===== src/rtl/occ_pkg.sv =====
// Shared types and default sizing for the lot occupancy tracker.
package occ_pkg;

   typedef enum logic [2:0] {
      IDLE = 3'd0,
      EN1  = 3'd1,
      EN2  = 3'd2,
      EN3  = 3'd3,
      EX1  = 3'd4,
      EX2  = 3'd5,
      EX3  = 3'd6
   } occ_state_t;

   localparam int CAPACITY_DEF = 25;
   localparam int CNT_W_DEF    = 5;

endpackage


===== src/rtl/sensor_sync.sv =====
// Two-flop synchronizer with synchronous active-high reset; used on the gate
// sensor pins when OCC_INPUT_SYNC_EN is defined.
module sensor_sync #(
   parameter int WIDTH = 1
) (
   input  logic             clk,
   input  logic             reset,
   input  logic [WIDTH-1:0] d,
   output logic [WIDTH-1:0] q
);

   logic [WIDTH-1:0] meta_r;
   logic [WIDTH-1:0] sync_r;

   // two-stage capture of the asynchronous input
   always_ff @(posedge clk) begin
      if (reset) begin
         meta_r <= {WIDTH{1'b0}};
         sync_r <= {WIDTH{1'b0}};
      end else begin
         meta_r <= d;
         sync_r <= meta_r;
      end
   end

   assign q = sync_r;

endmodule


===== src/rtl/lot_occupancy_tracker.sv =====
// Gate sensor decoder and saturating occupancy counter for the lot display.
// Optional input synchronizers are enabled with the OCC_INPUT_SYNC_EN macro.
module lot_occupancy_tracker
   import occ_pkg::*;
#(
   parameter int CAPACITY = CAPACITY_DEF,
   parameter int CNT_W    = CNT_W_DEF
) (
   input  logic             clk,
   input  logic             reset,
   input  logic             sensor_a,
   input  logic             sensor_b,
   output logic [CNT_W-1:0] count,
   output logic             full,
   output logic             clear,
   output logic             enter,
   output logic             exit
);

   localparam logic [CNT_W-1:0] CAP_V = CNT_W'(CAPACITY);

   logic             a_s;
   logic             b_s;
   logic [1:0]       ab_s;
   occ_state_t       state_r;
   occ_state_t       state_nxt_s;
   logic             enter_evt_s;
   logic             exit_evt_s;
   logic [CNT_W-1:0] count_r;
   logic [CNT_W-1:0] count_nxt_s;
   logic             full_r;
   logic             clear_r;
   logic             enter_r;
   logic             exit_r;

`ifdef OCC_INPUT_SYNC_EN
   sensor_sync #(.WIDTH(1)) u_sync_a (
      .clk   (clk),
      .reset (reset),
      .d     (sensor_a),
      .q     (a_s)
   );

   sensor_sync #(.WIDTH(1)) u_sync_b (
      .clk   (clk),
      .reset (reset),
      .d     (sensor_b),
      .q     (b_s)
   );
`else
   assign a_s = sensor_a;
   assign b_s = sensor_b;
`endif

   assign ab_s = {a_s, b_s};

   // passage decoder: events fire only on the final all-clear sample
   always_comb begin
      state_nxt_s = state_r;
      enter_evt_s = 1'b0;
      exit_evt_s  = 1'b0;
      case (state_r)
         IDLE: begin
            case (ab_s)
               2'b10:   state_nxt_s = EN1;
               2'b01:   state_nxt_s = EX1;
               default: state_nxt_s = IDLE;
            endcase
         end
         EN1: begin
            case (ab_s)
               2'b10:   state_nxt_s = EN1;
               2'b11:   state_nxt_s = EN2;
               default: state_nxt_s = IDLE;
            endcase
         end
         EN2: begin
            case (ab_s)
               2'b11:   state_nxt_s = EN2;
               2'b01:   state_nxt_s = EN3;
               2'b10:   state_nxt_s = EN1;
               default: state_nxt_s = IDLE;
            endcase
         end
         EN3: begin
            case (ab_s)
               2'b01:   state_nxt_s = EN3;
               2'b11:   state_nxt_s = EN2;
               2'b00: begin
                  state_nxt_s = IDLE;
                  enter_evt_s = 1'b1;
               end
               default: state_nxt_s = IDLE;
            endcase
         end
         EX1: begin
            case (ab_s)
               2'b01:   state_nxt_s = EX1;
               2'b11:   state_nxt_s = EX2;
               default: state_nxt_s = IDLE;
            endcase
         end
         EX2: begin
            case (ab_s)
               2'b11:   state_nxt_s = EX2;
               2'b10:   state_nxt_s = EX3;
               2'b01:   state_nxt_s = EX1;
               default: state_nxt_s = IDLE;
            endcase
         end
         EX3: begin
            case (ab_s)
               2'b10:   state_nxt_s = EX3;
               2'b11:   state_nxt_s = EX2;
               2'b00: begin
                  state_nxt_s = IDLE;
                  exit_evt_s  = 1'b1;
               end
               default: state_nxt_s = IDLE;
            endcase
         end
         default: state_nxt_s = IDLE;
      endcase
   end

   // saturating count: pulses still fire when the count cannot move
   always_comb begin
      count_nxt_s = count_r;
      if (enter_evt_s) begin
         if (count_r < CAP_V) begin
            count_nxt_s = count_r + {{(CNT_W-1){1'b0}}, 1'b1};
         end else begin
            count_nxt_s = count_r;
         end
      end else if (exit_evt_s) begin
         if (count_r != {CNT_W{1'b0}}) begin
            count_nxt_s = count_r - {{(CNT_W-1){1'b0}}, 1'b1};
         end else begin
            count_nxt_s = count_r;
         end
      end else begin
         count_nxt_s = count_r;
      end
   end

   // state, count and flag registers
   always_ff @(posedge clk) begin
      if (reset) begin
         state_r <= IDLE;
         count_r <= {CNT_W{1'b0}};
         full_r  <= 1'b0;
         clear_r <= 1'b1;
         enter_r <= 1'b0;
         exit_r  <= 1'b0;
      end else begin
         state_r <= state_nxt_s;
         count_r <= count_nxt_s;
         full_r  <= (count_nxt_s == CAP_V);
         clear_r <= (count_nxt_s == {CNT_W{1'b0}});
         enter_r <= enter_evt_s;
         exit_r  <= exit_evt_s;
      end
   end

   assign count = count_r;
   assign full  = full_r;
   assign clear = clear_r;
   assign enter = enter_r;
   assign exit  = exit_r;

endmodule

===== config.mk =====
export PLATFORM = ihp-sg13g2
export DESIGN_NAME = lot_occupancy_tracker
export DESIGN_NICKNAME = d
export VERILOG_FILES = /design/src/rtl/occ_pkg.sv /design/src/rtl/sensor_sync.sv /design/src/rtl/lot_occupancy_tracker.sv
export SDC_FILE = /design/constraint.sdc
export NUM_CORES = 1
export LEC_CHECK = 0
export BUFFER_PORTS_ARGS = -buffer_cell sg13g2_buf_2
export CORE_AREA = 30 30 93 96
export CTS_CLUSTER_DIAMETER = 100
export DETAILED_ROUTE_END_ITERATION = 8
export DIE_AREA = 0 0 123 126
export PLACE_DENSITY_LB_ADDON = 0.08
export SLEW_MARGIN = 20
export SYNTH_ARGS = -nofsm -noshare
export SYNTH_HDL_FRONTEND = slang
export SYNTH_SLANG_ARGS = --single-unit

===== constraint.sdc =====
create_clock -name clk -period 1.73 [get_ports clk]
set_input_delay 0.0865 -clock clk [delete_from_list [all_inputs] [get_ports clk]]
set_output_delay 0.0865 -clock clk [all_outputs]
set_load 0.005 [all_outputs]

===== ihp-sg13g2_excerpts/config.mk =====
# From ihp-sg13g2/config.mk (excerpt)
# The design's config.mk overrides what is set with ?=.
export DONT_USE_CELLS += \
sg13g2_lgcp_1 \
sg13g2_sighold \
sg13g2_slgcp_1 \
sg13g2_dfrbp_2
export IO_PLACER_V ?= Metal2
export IO_PLACER_H ?= Metal3
export CORE_MARGIN ?= 17.5
export PLACE_DENSITY ?= 0.65
export MIN_ROUTING_LAYER    ?= Metal2
export MAX_ROUTING_LAYER    ?= Metal5

===== ihp-sg13g2_excerpts/tech.lef =====
# From ihp-sg13g2/lef/sg13g2_tech.lef (excerpt)
LAYER Metal2
  TYPE ROUTING ;
  DIRECTION VERTICAL ;
  PITCH 0.48 ;
  WIDTH 0.20 ;
END Metal2
LAYER Metal3
  TYPE ROUTING ;
  DIRECTION HORIZONTAL ;
  PITCH 0.42 ;
  WIDTH 0.20 ;
END Metal3
LAYER Metal4
  TYPE ROUTING ;
  DIRECTION VERTICAL ;
  PITCH 0.48 ;
  WIDTH 0.20 ;
END Metal4
LAYER Metal5
  TYPE ROUTING ;
  DIRECTION HORIZONTAL ;
  PITCH 0.42 ;
  WIDTH 0.20 ;
END Metal5
# From ihp-sg13g2/lef/sg13g2_stdcell.lef (excerpt)
SITE CoreSite
  CLASS CORE ;
  SIZE 0.48 BY 3.78 ;
END CoreSite

===== ihp-sg13g2_excerpts/setRC.tcl =====
# From ihp-sg13g2/setRC.tcl (excerpt)
# kohm/um and pF/um, for estimates until the routed wires are extracted.
set_layer_rc -layer Metal2 -resistance 2.53519E-03 -capacitance 1.69121E-04
set_layer_rc -layer Metal3 -resistance 1.54329E-03 -capacitance 1.82832E-04
set_layer_rc -layer Metal4 -resistance 6.31424E-04 -capacitance 1.66454E-04
set_layer_rc -layer Metal5 -resistance 6.84051E-04 -capacitance 8.57431E-05
set_wire_rc -signal -resistance 2.07259E-03 -capacitance 1.73072E-04
set_wire_rc -clock -resistance 2.48603E-03 -capacitance 1.44812E-04

===== ihp-sg13g2_excerpts/cells.lib =====
/* Excerpt of the cell library that the flow read, with its values unchanged. It holds, for a
   selection of cell families, the type with the most instances after synthesis of the first run.
   Some cells of the worst setup path after layout of the first run are included. Delay tables are
   given for some arcs of that path. The other tables are samples, cut to their first index points.
   Everything else is left out. */
/* ihp-sg13g2/lib/sg13g2_stdcell_typ_1p20V_25C.lib */
library (sg13g2_stdcell_typ_1p20V_25C) {
  delay_model : table_lookup;
  capacitive_load_unit (1,pf);
  leakage_power_unit : "1pW";
  time_unit : "1ns";
  voltage_unit : "1V";
  input_threshold_pct_fall : 50;
  input_threshold_pct_rise : 50;
  nom_temperature : 25;
  nom_voltage : 1.2;
  output_threshold_pct_fall : 50;
  output_threshold_pct_rise : 50;
  slew_lower_threshold_pct_fall : 20;
  slew_lower_threshold_pct_rise : 20;
  slew_upper_threshold_pct_fall : 80;
  slew_upper_threshold_pct_rise : 80;
  operating_conditions (sg13g2_stdcell_typ_1p20V_25C) {
    process : 1;
    temperature : 25;
    voltage : 1.2;
  }
  lu_table_template (TIMING_DELAY_7x7ds1) {
    variable_1 : input_net_transition;
    variable_2 : total_output_net_capacitance;
  }
  power_lut_template (passive_POWER_7x1ds1) {
    variable_1 : input_transition_time;
  }
  cell (sg13g2_a21oi_1) {
    area : 9.072;
    cell_leakage_power : 114.477;
    pin (Y) {
      direction : "output";
      function : "!((A1*A2)+B1)";
    }
    pin (A1) {
      direction : "input";
      capacitance : 0.00301392;
    }
    pin (A2) {
      direction : "input";
      capacitance : 0.00304949;
    }
    pin (B1) {
      direction : "input";
      capacitance : 0.00287829;
    }
  }
  cell (sg13g2_dfrbpq_1) {
    area : 48.9888;
    cell_leakage_power : 510.516;
    pin (Q) {
      direction : "output";
      function : "IQ";
    }
    pin (CLK) {
      direction : "input";
      capacitance : 0.00276968;
      internal_power () {
        rise_power (passive_POWER_7x1ds1) {
          index_1 ("0.0186, 0.0966, 0.174");
          values ( \
            "0.0110468, 0.0106605, 0.0106869" \
          );
        }
      }
    }
    pin (D) {
      direction : "input";
      capacitance : 0.00141962;
    }
    pin (RESET_B) {
      direction : "input";
      capacitance : 0.00508666;
    }
    ff (IQ,IQN) {
      clear : "RESET_B'";
      clocked_on : "CLK";
      next_state : "D";
    }
  }
  cell (sg13g2_nor2_1) {
    area : 7.2576;
    cell_leakage_power : 82.9235;
    pin (Y) {
      direction : "output";
      function : "!(A+B)";
    }
    pin (A) {
      direction : "input";
      capacitance : 0.00304068;
    }
    pin (B) {
      direction : "input";
      capacitance : 0.00291906;
    }
  }
  cell (sg13g2_nor2b_2) {
    area : 12.7008;
    pin (Y) {
      direction : "output";
      function : "!(A+!B_N)";
      timing () {
        related_pin : "A";
        timing_sense : negative_unate;
        timing_type : combinational;
        cell_rise (TIMING_DELAY_7x7ds1) {
          index_1 ("0.0186, 0.0966, 0.174, 0.3294, 0.6408, 1.263, 2.5074");
          index_2 ("0.001, 0.0468, 0.078, 0.1296, 0.216, 0.36, 0.6");
          values ( \
            "0.0307219, 0.166918, 0.257092, 0.405377, 0.653767, 1.06762, 1.75655", \
            "0.0513053, 0.202243, 0.292557, 0.441398, 0.690123, 1.10406, 1.79484", \
            "0.0617032, 0.235822, 0.327424, 0.476224, 0.724669, 1.13937, 1.82792", \
            "0.0761514, 0.293664, 0.394833, 0.548381, 0.797729, 1.21153, 1.90119", \
            "0.0947806, 0.380969, 0.505954, 0.681406, 0.944173, 1.36145, 2.05083", \
            "0.118572, 0.500238, 0.662401, 0.883606, 1.19224, 1.64553, 2.34493", \
            "0.148311, 0.654464, 0.874507, 1.16672, 1.56439, 2.11179, 2.89584" \
          );
        }
      }
    }
    pin (A) {
      direction : "input";
      capacitance : 0.00567165;
    }
    pin (B_N) {
      direction : "input";
      capacitance : 0.00268047;
    }
  }
  cell (sg13g2_o21ai_1) {
    area : 9.072;
    pin (Y) {
      direction : "output";
      function : "!((A1+A2)*B1)";
      timing () {
        related_pin : "A2";
        timing_sense : negative_unate;
        timing_type : combinational;
        cell_rise (TIMING_DELAY_7x7ds1) {
          index_1 ("0.0186, 0.0966, 0.174, 0.3294, 0.6408, 1.263, 2.5074");
          index_2 ("0.001, 0.0234, 0.039, 0.0648, 0.108, 0.18, 0.3");
          values ( \
            "0.0584838, 0.216364, 0.323736, 0.501108, 0.797254, 1.29094, 2.11355", \
            "0.0878974, 0.251992, 0.359716, 0.537206, 0.834034, 1.32767, 2.1505", \
            "0.108542, 0.286795, 0.394957, 0.572486, 0.869307, 1.3633, 2.186", \
            "0.138326, 0.351492, 0.466028, 0.646014, 0.942668, 1.43697, 2.25916", \
            "0.182284, 0.454787, 0.590403, 0.787454, 1.09313, 1.58775, 2.4096", \
            "0.246029, 0.602823, 0.773941, 1.01491, 1.36082, 1.8818, 2.7062", \
            "0.341258, 0.812032, 1.03885, 1.34698, 1.78162, 2.39048, 3.28783" \
          );
        }
      }
    }
    pin (A1) {
      direction : "input";
      capacitance : 0.00337155;
    }
    pin (A2) {
      direction : "input";
      capacitance : 0.0033406;
    }
    pin (B1) {
      direction : "input";
      capacitance : 0.00320963;
    }
  }
}

Cells and area after synthesis of the first run, for the excerpt's cell types
Instances and area: dfrbpq_1 (number 12, area 587.9 µm²); nor2_1 (number 10, area 72.6 µm²); a21oi_1 (number 9, area 81.6 µm²); o21ai_1 (number 7, area 63.5 µm²); nor2b_2 (number 2, area 25.4 µm²); types not in the excerpt (26) (number 60, area 694.9 µm²); all cells (number 100, area 1525.9 µm²).

Worst setup path after layout of the first run, arc by arc
With extracted wires. A load is pins plus wire; the timer also models wire resistance, so a delay can differ from the table's value at that load.

Kind: reg-to-reg. Clock arrival at the launching flip-flop: 0.1740 ns.

Arcs: dfrbpq_1 (arc CLK->Q, edge in and out rise->fall, input wire delay 0.0000 ns, slew at the input 0.0768 ns, fanout 4, load capacitance 0.0129 pF, cell delay 0.2114 ns); buf_1 (arc A->X, edge in and out fall->fall, input wire delay 0.0001 ns, slew at the input 0.0477 ns, fanout 6, load capacitance 0.0277 pF, cell delay 0.1302 ns); nor2b_2 (arc A->Y, edge in and out fall->rise, input wire delay 0.0001 ns, slew at the input 0.0917 ns, fanout 5, load capacitance 0.0194 pF, cell delay 0.1102 ns); nand3_1 (arc C->Y, edge in and out rise->fall, input wire delay 0.0002 ns, slew at the input 0.1035 ns, fanout 2, load capacitance 0.0075 pF, cell delay 0.1252 ns); buf_1 (arc A->X, edge in and out fall->fall, input wire delay 0.0000 ns, slew at the input 0.0968 ns, fanout 3, load capacitance 0.0133 pF, cell delay 0.1167 ns); o21ai_1 (arc A2->Y, edge in and out fall->rise, input wire delay 0.0001 ns, slew at the input 0.0510 ns, fanout 1, load capacitance 0.0042 pF, cell delay 0.0938 ns); o21ai_1 (arc A2->Y, edge in and out rise->fall, input wire delay 0.0000 ns, slew at the input 0.0807 ns, fanout 3, load capacitance 0.0128 pF, cell delay 0.1122 ns); or4_1 (arc B->X, edge in and out fall->fall, input wire delay 0.0001 ns, slew at the input 0.0939 ns, fanout 1, load capacitance 0.0036 pF, cell delay 0.2169 ns); o21ai_1 (arc A2->Y, edge in and out fall->rise, input wire delay 0.0000 ns, slew at the input 0.0438 ns, fanout 1, load capacitance 0.0025 pF, cell delay 0.0787 ns).

Data arrival time: 1.3700 ns. Required time: 1.7706 ns. Setup slack: 0.4006 ns.

==> results of run 1 <==
==> worst register-to-register path, stage delays in order, from the launching register on <==
cell and delay [ns]:
dfrbpq_1 0.21, buf_1 0.13, nor2b_2 0.11, nand3_1 0.13, buf_1 0.12, o21ai_1 0.09
o21ai_1 0.11, or4_1 0.22, o21ai_1 0.08
==> where the power goes <==
part,switching [mW],total [mW],internal (mW)
clock network,0.0584,0.0934,0.0349
registers,0.00191,0.373,0.371
logic,0.0200,0.0314,0.0114
==> cells by family after synthesis <==
family / after synthesis / synth area share, %
AO/OA/AOI/OAI: 20 / 13.0
XOR/XNOR: 2 / 1.90
buffers and inverters: 12 / 10.7
flip-flops: 12 / 38.5
multiplexers: 2 / 2.38
other: 1 / 0.476
AND/OR/NAND/NOR: 51 / 33.1
==> cell type report <==
| cell class | count | area, µm² | area share (%) |
|---|---|---|---|
| Tie cell | 12 | 87.1 | 5.24 |
| Multi-Input combinational cell | 75 | 767 | 46.2 |
| Sequential cell | 12 | 588 | 35.4 |
| Inverter | 6 | 32.7 | 1.97 |
| Clock buffer | 3 | 27.2 | 1.64 |
| Timing Repair Buffer | 19 | 160 | 9.61 |
==> through the flow <==
step,power [mW],worst slack (ns),std cells,cell area [µm²],hold WS (ns)
after global placement,0.412,0.445,124,1630,0.299
after CTS,0.502,0.422,127,1660,0.0937
after detailed placement,0.412,0.458,124,1630,0.291
after floorplan,0.412,0.562,111,1610,0.139
after global routing,0.517,0.308,127,1660,0.0869
final,0.498,0.401,127,1660,0.101
==> synth_stat cells <==
| library cell | n |
|---|---|
| nand3_1 | 7 |
| nor4_1 | 1 |
| nand2_1 | 2 |
| buf_4 | 2 |
| a221oi_1 | 2 |
| or3_1 | 1 |
| a22oi_1 | 1 |
| nor3_2 | 3 |
| nor2b_2 | 2 |
| nor2_2 | 2 |
| tiehi | 1 |
| and3_1 | 1 |
| nand4_1 | 3 |
| a21oi_1 | 9 |
| or4_1 | 1 |
| and2_1 | 5 |
| or2_1 | 2 |
| nor3_1 | 4 |
| o21ai_1 | 7 |
| inv_1 | 6 |
| a21o_1 | 1 |
| mux2_1 | 2 |
| nor2_1 | 10 |
| xor2_1 | 2 |
| buf_8 | 2 |
| nand2b_1 | 3 |
| nor2b_1 | 2 |
| and4_1 | 2 |
| buf_2 | 1 |
| dfrbpq_1 | 12 |
| buf_16 | 1 |
==> sequential cells by signal, summed over array words and instances, names as in the netlist <==
| register | flops |
|---|---|
| count | 5 |
| state_r | 3 |
| clear | 1 |
| enter | 1 |
| exit | 1 |
| full | 1 |
==> final timing paths <==
kind	from	cells after the start	slack, ns	endpoint
worst min-delay path	reset	2	0.10	state_r[0]
worst max register to register	state_r[0]	8	0.40	clear
worst min register to register	state_r[1]	2	0.37	enter
worst max-delay path	state_r[0]	8	0.40	clear
==> per-layer routing <==
layer / up-vias / part of all wire (%)
Metal1: 401 / -
Metal2: 339 / 48
Metal3: 18 / 48
Metal4: 0 / 3.8
Metal5: - / 0
==> impl_metrics.csv, run 1 <==
group,metric,value,unit
final_layout,antennaDiodeCount,0,
grt,grt_pass1_wl,4770,µm
sta,fin_skew,0.0107,ns
synthesis,yosysTopAreaCell,"dfrbpq_1",
sta,slew_headroom,89.9,%
synthesis,syn_area,0.00153,mm²
clocking,cts.root.buffer_cell,"buf_2",
grt,top_usage_layer,"Metal2",
die,die_h,126,µm
setup_path,path_buf_inv,2,
setup_path,cpPeakStageDelay,0.22,ns
die,nWellTaps,0,
synthesis,ys_seq_area_share,38.5,%
setup_path,cp_cell_sequence,"buf_1 > nor2b_2 > nand3_1 > buf_1 > o21ai_1 > o21ai_1 > or4_1 > o21ai_1",
detailed_routing,dr_wl_metal3,1350,µm
die,core,0.00401,mm²
grt,grt_pass1_vias,812,
detailed_routing,drtPass1Iterations,4,
setup_path,crit_top_cell,"o21ai_1",
final_layout,final_common_cell,"buf_2",
setup_path,critPathArrivalTime,1.37,ns
setup_path,path_max_fanout,6,
clocking,cts_resized,0,
clocking,path_clk_slew,0.08,ns
detailed_routing,drtIter0Drc,53,
sta,period_needed,1.33,ns
synthesis,ys.warnings.count,1,
power_and_ir_drop,leakage,148,nW
setup_path,critical_path.endpoint_type,"flop",
detailed_routing,drc_errors,0,
sta,fin_tns_setup,0,ns
setup_path,start_kind,"flop",
clocking,cts_setup_buffers,0,
run,drv_cap,0,
die,placementRows,17,
grt,grt_usage,2.71,%
setup_path,crit_required,1.77,ns
sta,rsz0062_at_grt,"false",
final_layout,final_cell_mix,"buf_2, dfrbpq_1, tiehi, nor2_1, a21oi_1",
final_layout,fill_cells,267,
sta,drv_fanout,0,
sta,slew_viol_final,0,
detailed_routing,metal2_length,1360,µm
synthesis,synth.area.top_cells,"dfrbpq_1, a21oi_1, nor2_1, nand3_1, o21ai_1",
synthesis,syn_inst,100,
sta,max_freq,752,MHz
setup_path,slowest_stage,"or4_1",
grt,grt-ovfl-total,0,
sta,fin_crit_sh,76.8,%
grt,antenna_found_initial,0,
die,die_x,123,µm
detailed_routing,routed_via_density,5.97,
synthesis,synth-seq-cells,12,
grt,grt_use_metal2,6.21,%
die,dieArea,0.0155,mm²
die,ios,13,
grt,grtUsagemetal4,0.0896,%
hold_path,min_path_type,"in2reg",
placed_design,hpwlAfterDp,2230,µm
detailed_routing,vias,758,
final_layout,final_util,41.4,%
final_layout,drive_gt1_share,17.3,%
power_and_ir_drop,vdd_ir_drop_max,1.36,mV
power_and_ir_drop,powerDensity,300,mW/mm²
synthesis,yosys.area.top_type_share,38.5,%
detailed_routing,wire_per_inst,22.2,µm
sta,hold_viol,0,
synthesis,ys_types,31,
sta,setup-violations-final,0,
final_layout,syn2layout_area_growth,8.92,%
synthesis,synth_area_per_cell,15.3,µm²
die,start_util,38.1,%
run_status,status,"finished, final reports clean",
clocking,cts-buffers-inserted,3,
clocking,cts_sinks,12,
final_layout,nNetsFinal,133,
clocking,cts_tree,"done",
clocking,htree_levels,1,
detailed_routing,metal4WireLength,106,µm
clocking,ctsHoldBuffers,0,
setup_path,critical_path.top_delay_family,"simple AND/OR/NAND/NOR gates",
clocking,worstSkewPairLatency,0.17,ns
placed_design,gp_congestion,0.480,
sta,tightest_slew,0.254,ns
detailed_routing,ant_nets,0,
setup_path,path_class,"reg2reg",
detailed_routing,finalWirelength,2820,µm
clocking,clock_tree.buffer_depth,2,
placed_design,io_buffers,12,
grt,use_metal3,4.71,%
grt,grt_max_degree,9,
No activity file was read; power rests on OpenSTA's default activity.
==> inputs of run 2 (changes only) <==
Settings changed: ABC_AREA from default to 1.
Clock period 1.73 ns to 1.09 ns, I/O delays scaled along.
==> run 2 against run 1 <==
Utilization increased by 4.4 points. Clock skew fell by 0.0085 ns. Non-clock buffer count increased by 9. Worst hold slack got worse by 0.062 ns. Cell count up 25%. Critical path type unchanged. Count of clock-buffer cells in the layout unchanged. Cell area rose by 11%. Fmax up 22%. Sequential share of layout area is 3.2 points lower. Die area unchanged. Worst setup slack worse by 0.40 ns. Synthesized cell count increased by 17%.
==> impl_metrics.csv, run 2 <==
group,metric,value,unit
die,nWellTaps,0,
sta,fin_crit_sh,99.6,%
setup_path,cp_cell_sequence,"inv_4 > nand3_1 > nor2_2 > nand2_2 > nand2_2 > nand3_1 > a21oi_2 > nand2_2 > nor2b_2",
final_layout,syn2layout_area_growth,23.5,%
setup_path,rr_startpoint,"state_r[0]",
synthesis,syn_area,0.00149,mm²
clocking,path_clk_slew,0.07,ns
detailed_routing,drtPass1Iterations,2,
synthesis,yosys-top-cells-count,"nand2_1, nor2_1, dfrbpq_1, inv_1, nand3_1",
synthesis,syn_inst,117,
hold_path,whs_path_depth,2,
setup_path,r2r_setup_slack,0.004,ns
final_layout,final_cell_mix,"nand2_1, buf_1, buf_2, nor2_1, tiehi",
grt,grt-ovfl-total,0,
detailed_routing,drc_errors,0,
power_and_ir_drop,leakage,136,nW
final_layout,antennaDiodeCount,0,
sta,setup-violations-final,0,
sta,fin_tns_setup,0,ns
synthesis,ys.flop_type,"dfrbpq_1",
final_layout,nNetsFinal,165,
setup_path,cpPeakStageDelay,0.23,ns
setup_path,crit_cells,9,
detailed_routing,wire_per_inst,17.8,µm
synthesis,ys.warnings.count,1,
sta,fin_hold_ws,0.0387,ns
setup_path,path_buf_inv,1,
die,placementRows,17,
clocking,worstSkewPairLatency,0.17,ns
synthesis,synth_area_per_cell,12.7,µm²
sta,setup_ws,0.00445,ns
setup_path,start_kind,"flop",
placed_design,io_buffers,12,
detailed_routing,ant_nets,0,
die,core,0.00401,mm²
setup_path,critical_path.endpoint_type,"flop",
synthesis,synth.area.top_cells,"dfrbpq_1, nand2_1, nor2_1, nand3_1, nand2_2",
run_status,status,"finished, final reports clean",
clocking,clock_tree.buffer_depth,2,
setup_path,path_max_fanout,7,
grt,grt_max_degree,8,
clocking,cts_sinks,12,
setup_path,r2r_end,"full",
synthesis,yosysTopAreaCell,"dfrbpq_1",
die,die_x,123,µm
die,start_util,37.1,%
placed_design,gp_congestion,0.486,
clocking,cts_tree,"done",
setup_path,crit_required,1.14,ns
final_layout,final_area,0.00184,mm²
detailed_routing,finalWirelength,2830,µm
synthesis,ys_seq_area_share,39.5,%
placed_design,hpwlAfterDp,2360,µm
power_and_ir_drop,powerDensity,436,mW/mm²
final_layout,fill_cells,280,
clocking,htree_levels,1,
synthesis,yosys.area.top_type_share,39.5,%
detailed_routing,vias,796,
die,ios,13,
detailed_routing,drtIter0Drc,46,
grt,grt_pass1_vias,772,
final_layout,drive_gt1_share,26.4,%
grt,antenna_found_initial,0,
setup_path,crit_top_cell,"nand2_2",
hold_path,min_path_type,"in2reg",
detailed_routing,routed_via_density,5.01,
die,die_h,126,µm
setup_path,path_class,"reg2reg",
sta,drv_fanout,0,
final_layout,largest_reg_flops,5,
sta,hold_viol,0,
sta,slew_headroom,92.9,%
hold_path,hold_end,"count[4]",
placed_design,place_area,0.00176,mm²
synthesis,ys_types,20,
setup_path,critPathArrivalTime,1.14,ns
sta,tightest_slew,0.178,ns
grt,grt_usage,2.67,%
power_and_ir_drop,vdd_ir_drop_max,2.52,mV
setup_path,critical_path.top_delay_family,"simple AND/OR/NAND/NOR gates",
die,dieArea,0.0155,mm²
final_layout,final_common_cell,"nand2_1",
hold_path,min_from,"reset",
sta,rsz0062_at_grt,"true",
synthesis,synth-seq-cells,12,
sta,period_needed,1.09,ns
sta,fin_skew,0.00220,ns
placed_design,place_ws,-0.00422,ns
setup_path,rr_worst_depth,9,
clocking,cts-buffers-inserted,3,
run,drv_cap,0,
synthesis,yosysMostFrequentCell,"nand2_1",
setup_path,slowest_stage,"dfrbpq_2",
sta,slew_viol_final,0,
clocking,cts.root.buffer_cell,"buf_2",
sta,max_freq,921,MHz
grt,grt_pass1_wl,4670,µm
-- run 2: changes by cell type in the layout (fill, tap and decap cells not counted), moves of 3 or more --
cell	previous run	this run
nand3_1	7	10
inv_2	0	3
nand2_1	2	19
inv_1	6	11
nor3_2	3	0
nor2_1	10	14
and2_1	5	1
nand2_2	0	11
buf_1	7	16
-- run 2: kinds of logic after synthesis --
logic type / Yosys count / synth area share, %
simple gates: 71 / 41.5
compound gates: 17 / 11.6
buf+inv: 16 / 6.95
flops: 12 / 39.5
other cells: 1 / 0.488
-- run 2: timing repair --
item	in CTS	in global routing
setup buffers	3	1
pin swaps	1	6
hold buffers	0	0
gates resized for setup	2	4
endpoints found under the setup margin	2	2
endpoints found under the hold margin	0	0
-- run 2: layout make-up --
cell class                 count  area, µm²  share of cell area, %
tie                           12       87.1                   4.74
sequential                    12        591                   32.2
clock buffer                   3       27.2                   1.48
timing repair buffer          28        225                   12.2
multi-input combinational     88        804                   43.7
inverter                      16        103                   5.63
-- run 2: routing by layer --
metal | track usage (%) | up-vias | routed length, µm
Metal5 | 0 | - | 0
Metal4 | 0 | 0 | 36
Metal3 | 3.51 | 8 | 1020
Metal2 | 7.71 | 331 | 1770
Metal1 | - | 457 | -
-- run 2: how the worst max path moves through the flow --
stage	startpoint	endpoint	slack [ns]
after floorplan	state_r[2]	full	0.12
final	state_r[0]	full	0.004
after detailed placement	state_r[0]	full	-0.004
after global placement	state_r[0]	full	0.01
after global routing	state_r[0]	full	-0.08
after CTS	state_r[0]	full	0.005
-- run 2: stage by stage --
step	utilization (%)	power, mW	cells
finish	45.8	0.801	159
global route	45.8	0.831	159
CTS	45.3	0.807	158
detailed placement	44.0	0.666	152
global placement	44.0	0.665	152
floorplan	-	0.646	128
-- run 2: power by group --
part           switching [mW]  internal, mW
sequential            0.00560         0.596
clock                  0.0877        0.0552
combinational          0.0351        0.0205
==> inputs of run 3 (changes only) <==
Clock period 1.09 ns to 1 ns, I/O delays scaled along.
==> run 3 against run 2 <==
The flow now finishes with violations (setup timing). Register-to-register slack worse by 0.07 ns. Count of clock-buffer cells in the layout stayed put. Cell area is 9.3% higher. Die area stayed put. Sequential share of layout area is 2.6 points lower. Clock skew is 0.0059 ns higher. Combinational power is 35% higher. Critical path type unchanged.
==> impl_metrics.csv, run 3 (same netlist as run 2, synthesis figures left out) <==
group,metric,value,unit
final_layout,final_cell_mix,"buf_1, nand2_1, buf_2, nor2_1, tiehi",
detailed_routing,dr_wl_metal3,1140,µm
setup_path,r2r_setup_slack,-0.07,ns
detailed_routing,metal4WireLength,52,µm
sta,fin_skew,0.00811,ns
detailed_routing,routed_via_density,4.99,
sta,slew_viol_final,0,
run_status,violations,"setup timing",
final_layout,drive_gt1_share,26.8,%
die,ios,13,
final_layout,final_util,50.1,%
sta,hold_viol,0,
final_layout,final_common_cell,"buf_1",
sta,setup_ws,-0.0671,ns
clocking,worstSkewPairLatency,0.17,ns
power_and_ir_drop,powerDensity,442,mW/mm²
setup_path,r2r_end,"clear",
setup_path,rr_worst_depth,11,
grt,grt_max_degree,8,
final_layout,largest_reg_flops,5,
die,die_x,123,µm
die,core,0.00401,mm²
placed_design,gp_congestion,0.486,
setup_path,crit_required,1.05,ns
power_and_ir_drop,vdd_ir_drop_max,2.43,mV
sta,tightest_slew,0.182,ns
sta,fin_crit_sh,107,%
power_and_ir_drop,leakage,127,nW
die,dieArea,0.0155,mm²
grt,antenna_found_initial,0,
setup_path,critPathArrivalTime,1.12,ns
detailed_routing,finalWirelength,3200,µm
die,nWellTaps,0,
detailed_routing,drtPass1Iterations,4,
hold_path,min_path_type,"in2reg",
clocking,path_clk_slew,0.07,ns
clocking,cts_sinks,12,
die,placementRows,17,
die,die_h,126,µm
detailed_routing,drc_errors,0,
final_layout,nNetsFinal,185,
detailed_routing,metal2_length,2010,µm
setup_path,rr_startpoint,"state_r[0]",
run_status,status,"finished, violations left",
setup_path,start_kind,"flop",
setup_path,endpoint,"clear",
run,drv_cap,0,
setup_path,path_max_fanout,3,
sta,slew_headroom,92.7,%
final_layout,antennaDiodeCount,0,
placed_design,hpwlAfterDp,2630,µm
detailed_routing,vias,894,
detailed_routing,wire_per_inst,17.9,µm
detailed_routing,drtIter0Drc,59,
grt,grt_pass1_vias,845,
detailed_routing,ant_nets,0,
sta,period_needed,1.07,ns
sta,setup-violations-final,3,
placed_design,io_buffers,12,
clocking,cts-buffers-inserted,3,
clocking,htree_levels,1,
grt,grt-ovfl-total,0,
setup_path,critical_path.endpoint_type,"flop",
clocking,cts.root.buffer_cell,"buf_2",
grt,grt_usage,2.90,%
sta,rsz0062_at_grt,"true",
die,start_util,37.1,%
clocking,clock_tree.buffer_depth,2,
sta,drv_fanout,0,
clocking,cts_tree,"done",
grt,grt_pass1_wl,5080,µm
sta,fin_hold_ws,0.0277,ns
setup_path,cp-startpoint,"state_r[0]",
sta,max_freq,937,MHz
final_layout,syn2layout_area_growth,35.0,%
setup_path,path_class,"reg2reg",
## run 3: changes by cell type in the layout (fill, tap and decap cells not counted), sizes merged
cell / delta
buf: +20
## run 3: power by group
part,internal (mW),switching [mW]
clock network,0.0602,0.0969
registers,0.651,0.00577
logic,0.0301,0.0446
total,0.741,0.147
## run 3: how the worst min path moves through the flow
stage,to,from,slack (ns),cells after the start
after detailed placement,count[4],reset,0.22,2
after global routing,count[4],reset,0.01,2
after CTS,count[4],reset,0.02,2
after floorplan,count[3],reset,0.10,1
after global placement,count[3],reset,0.21,2
final,count[4],reset,0.03,2
## run 3: final cells by class
| class | instances | area (µm²) |
|---|---|---|
| inverter | 16 | 103 |
| sequential | 12 | 595 |
| timing repair buffer | 48 | 377 |
| fill | 269 | 2000 |
| tie | 12 | 87.1 |
| clock buffer | 3 | 27.2 |
| multi-input combinational | 88 | 818 |
## run 3: per-layer routing
metal	up-vias	part of all wire [%]	global-route usage [%]
Metal5	-	0	0
Metal4	0	1.6	0
Metal3	12	36	3.56
Metal2	381	63	8.72
Metal1	501	-	-
## run 3: what timing repair did
item,4_1_cts,5_1_grt
resized for setup,7,4
hold buffers,0,0
pin swaps,3,5
setup buffers,5,3
hold endpoints to repair,0,0
setup endpoints to repair,8,10
## run 3: per-stage QoR
| stage | total power [mW] | instances | worst slack [ns] | TNS (ns) | area [µm²] |
|---|---|---|---|---|---|
| floorplan | 0.704 | 128 | 0.0267 | 0 | 1570 |
| global placement | 0.733 | 168 | -0.0545 | -0.0975 | 1890 |
| detailed placement | 0.735 | 168 | -0.0686 | -0.105 | 1890 |
| CTS | 0.896 | 176 | -0.0651 | -0.172 | 1970 |
| global route | 0.925 | 179 | -0.155 | -0.697 | 2010 |
| finish | 0.889 | 179 | -0.0671 | -0.168 | 2010 |
## run 3: worst max-delay path, cell delays in order, from the launching register on
cell	delay, ns
dfrbpq_2	0.23
inv_4	0.03
nand3_1	0.10
buf_1	0.10
buf_1	0.06
nor3_1	0.08
nor2_1	0.06
nand2_2	0.05
nand3_1	0.09
nor2_2	0.07
nand2_1	0.05
nand2_1	0.03
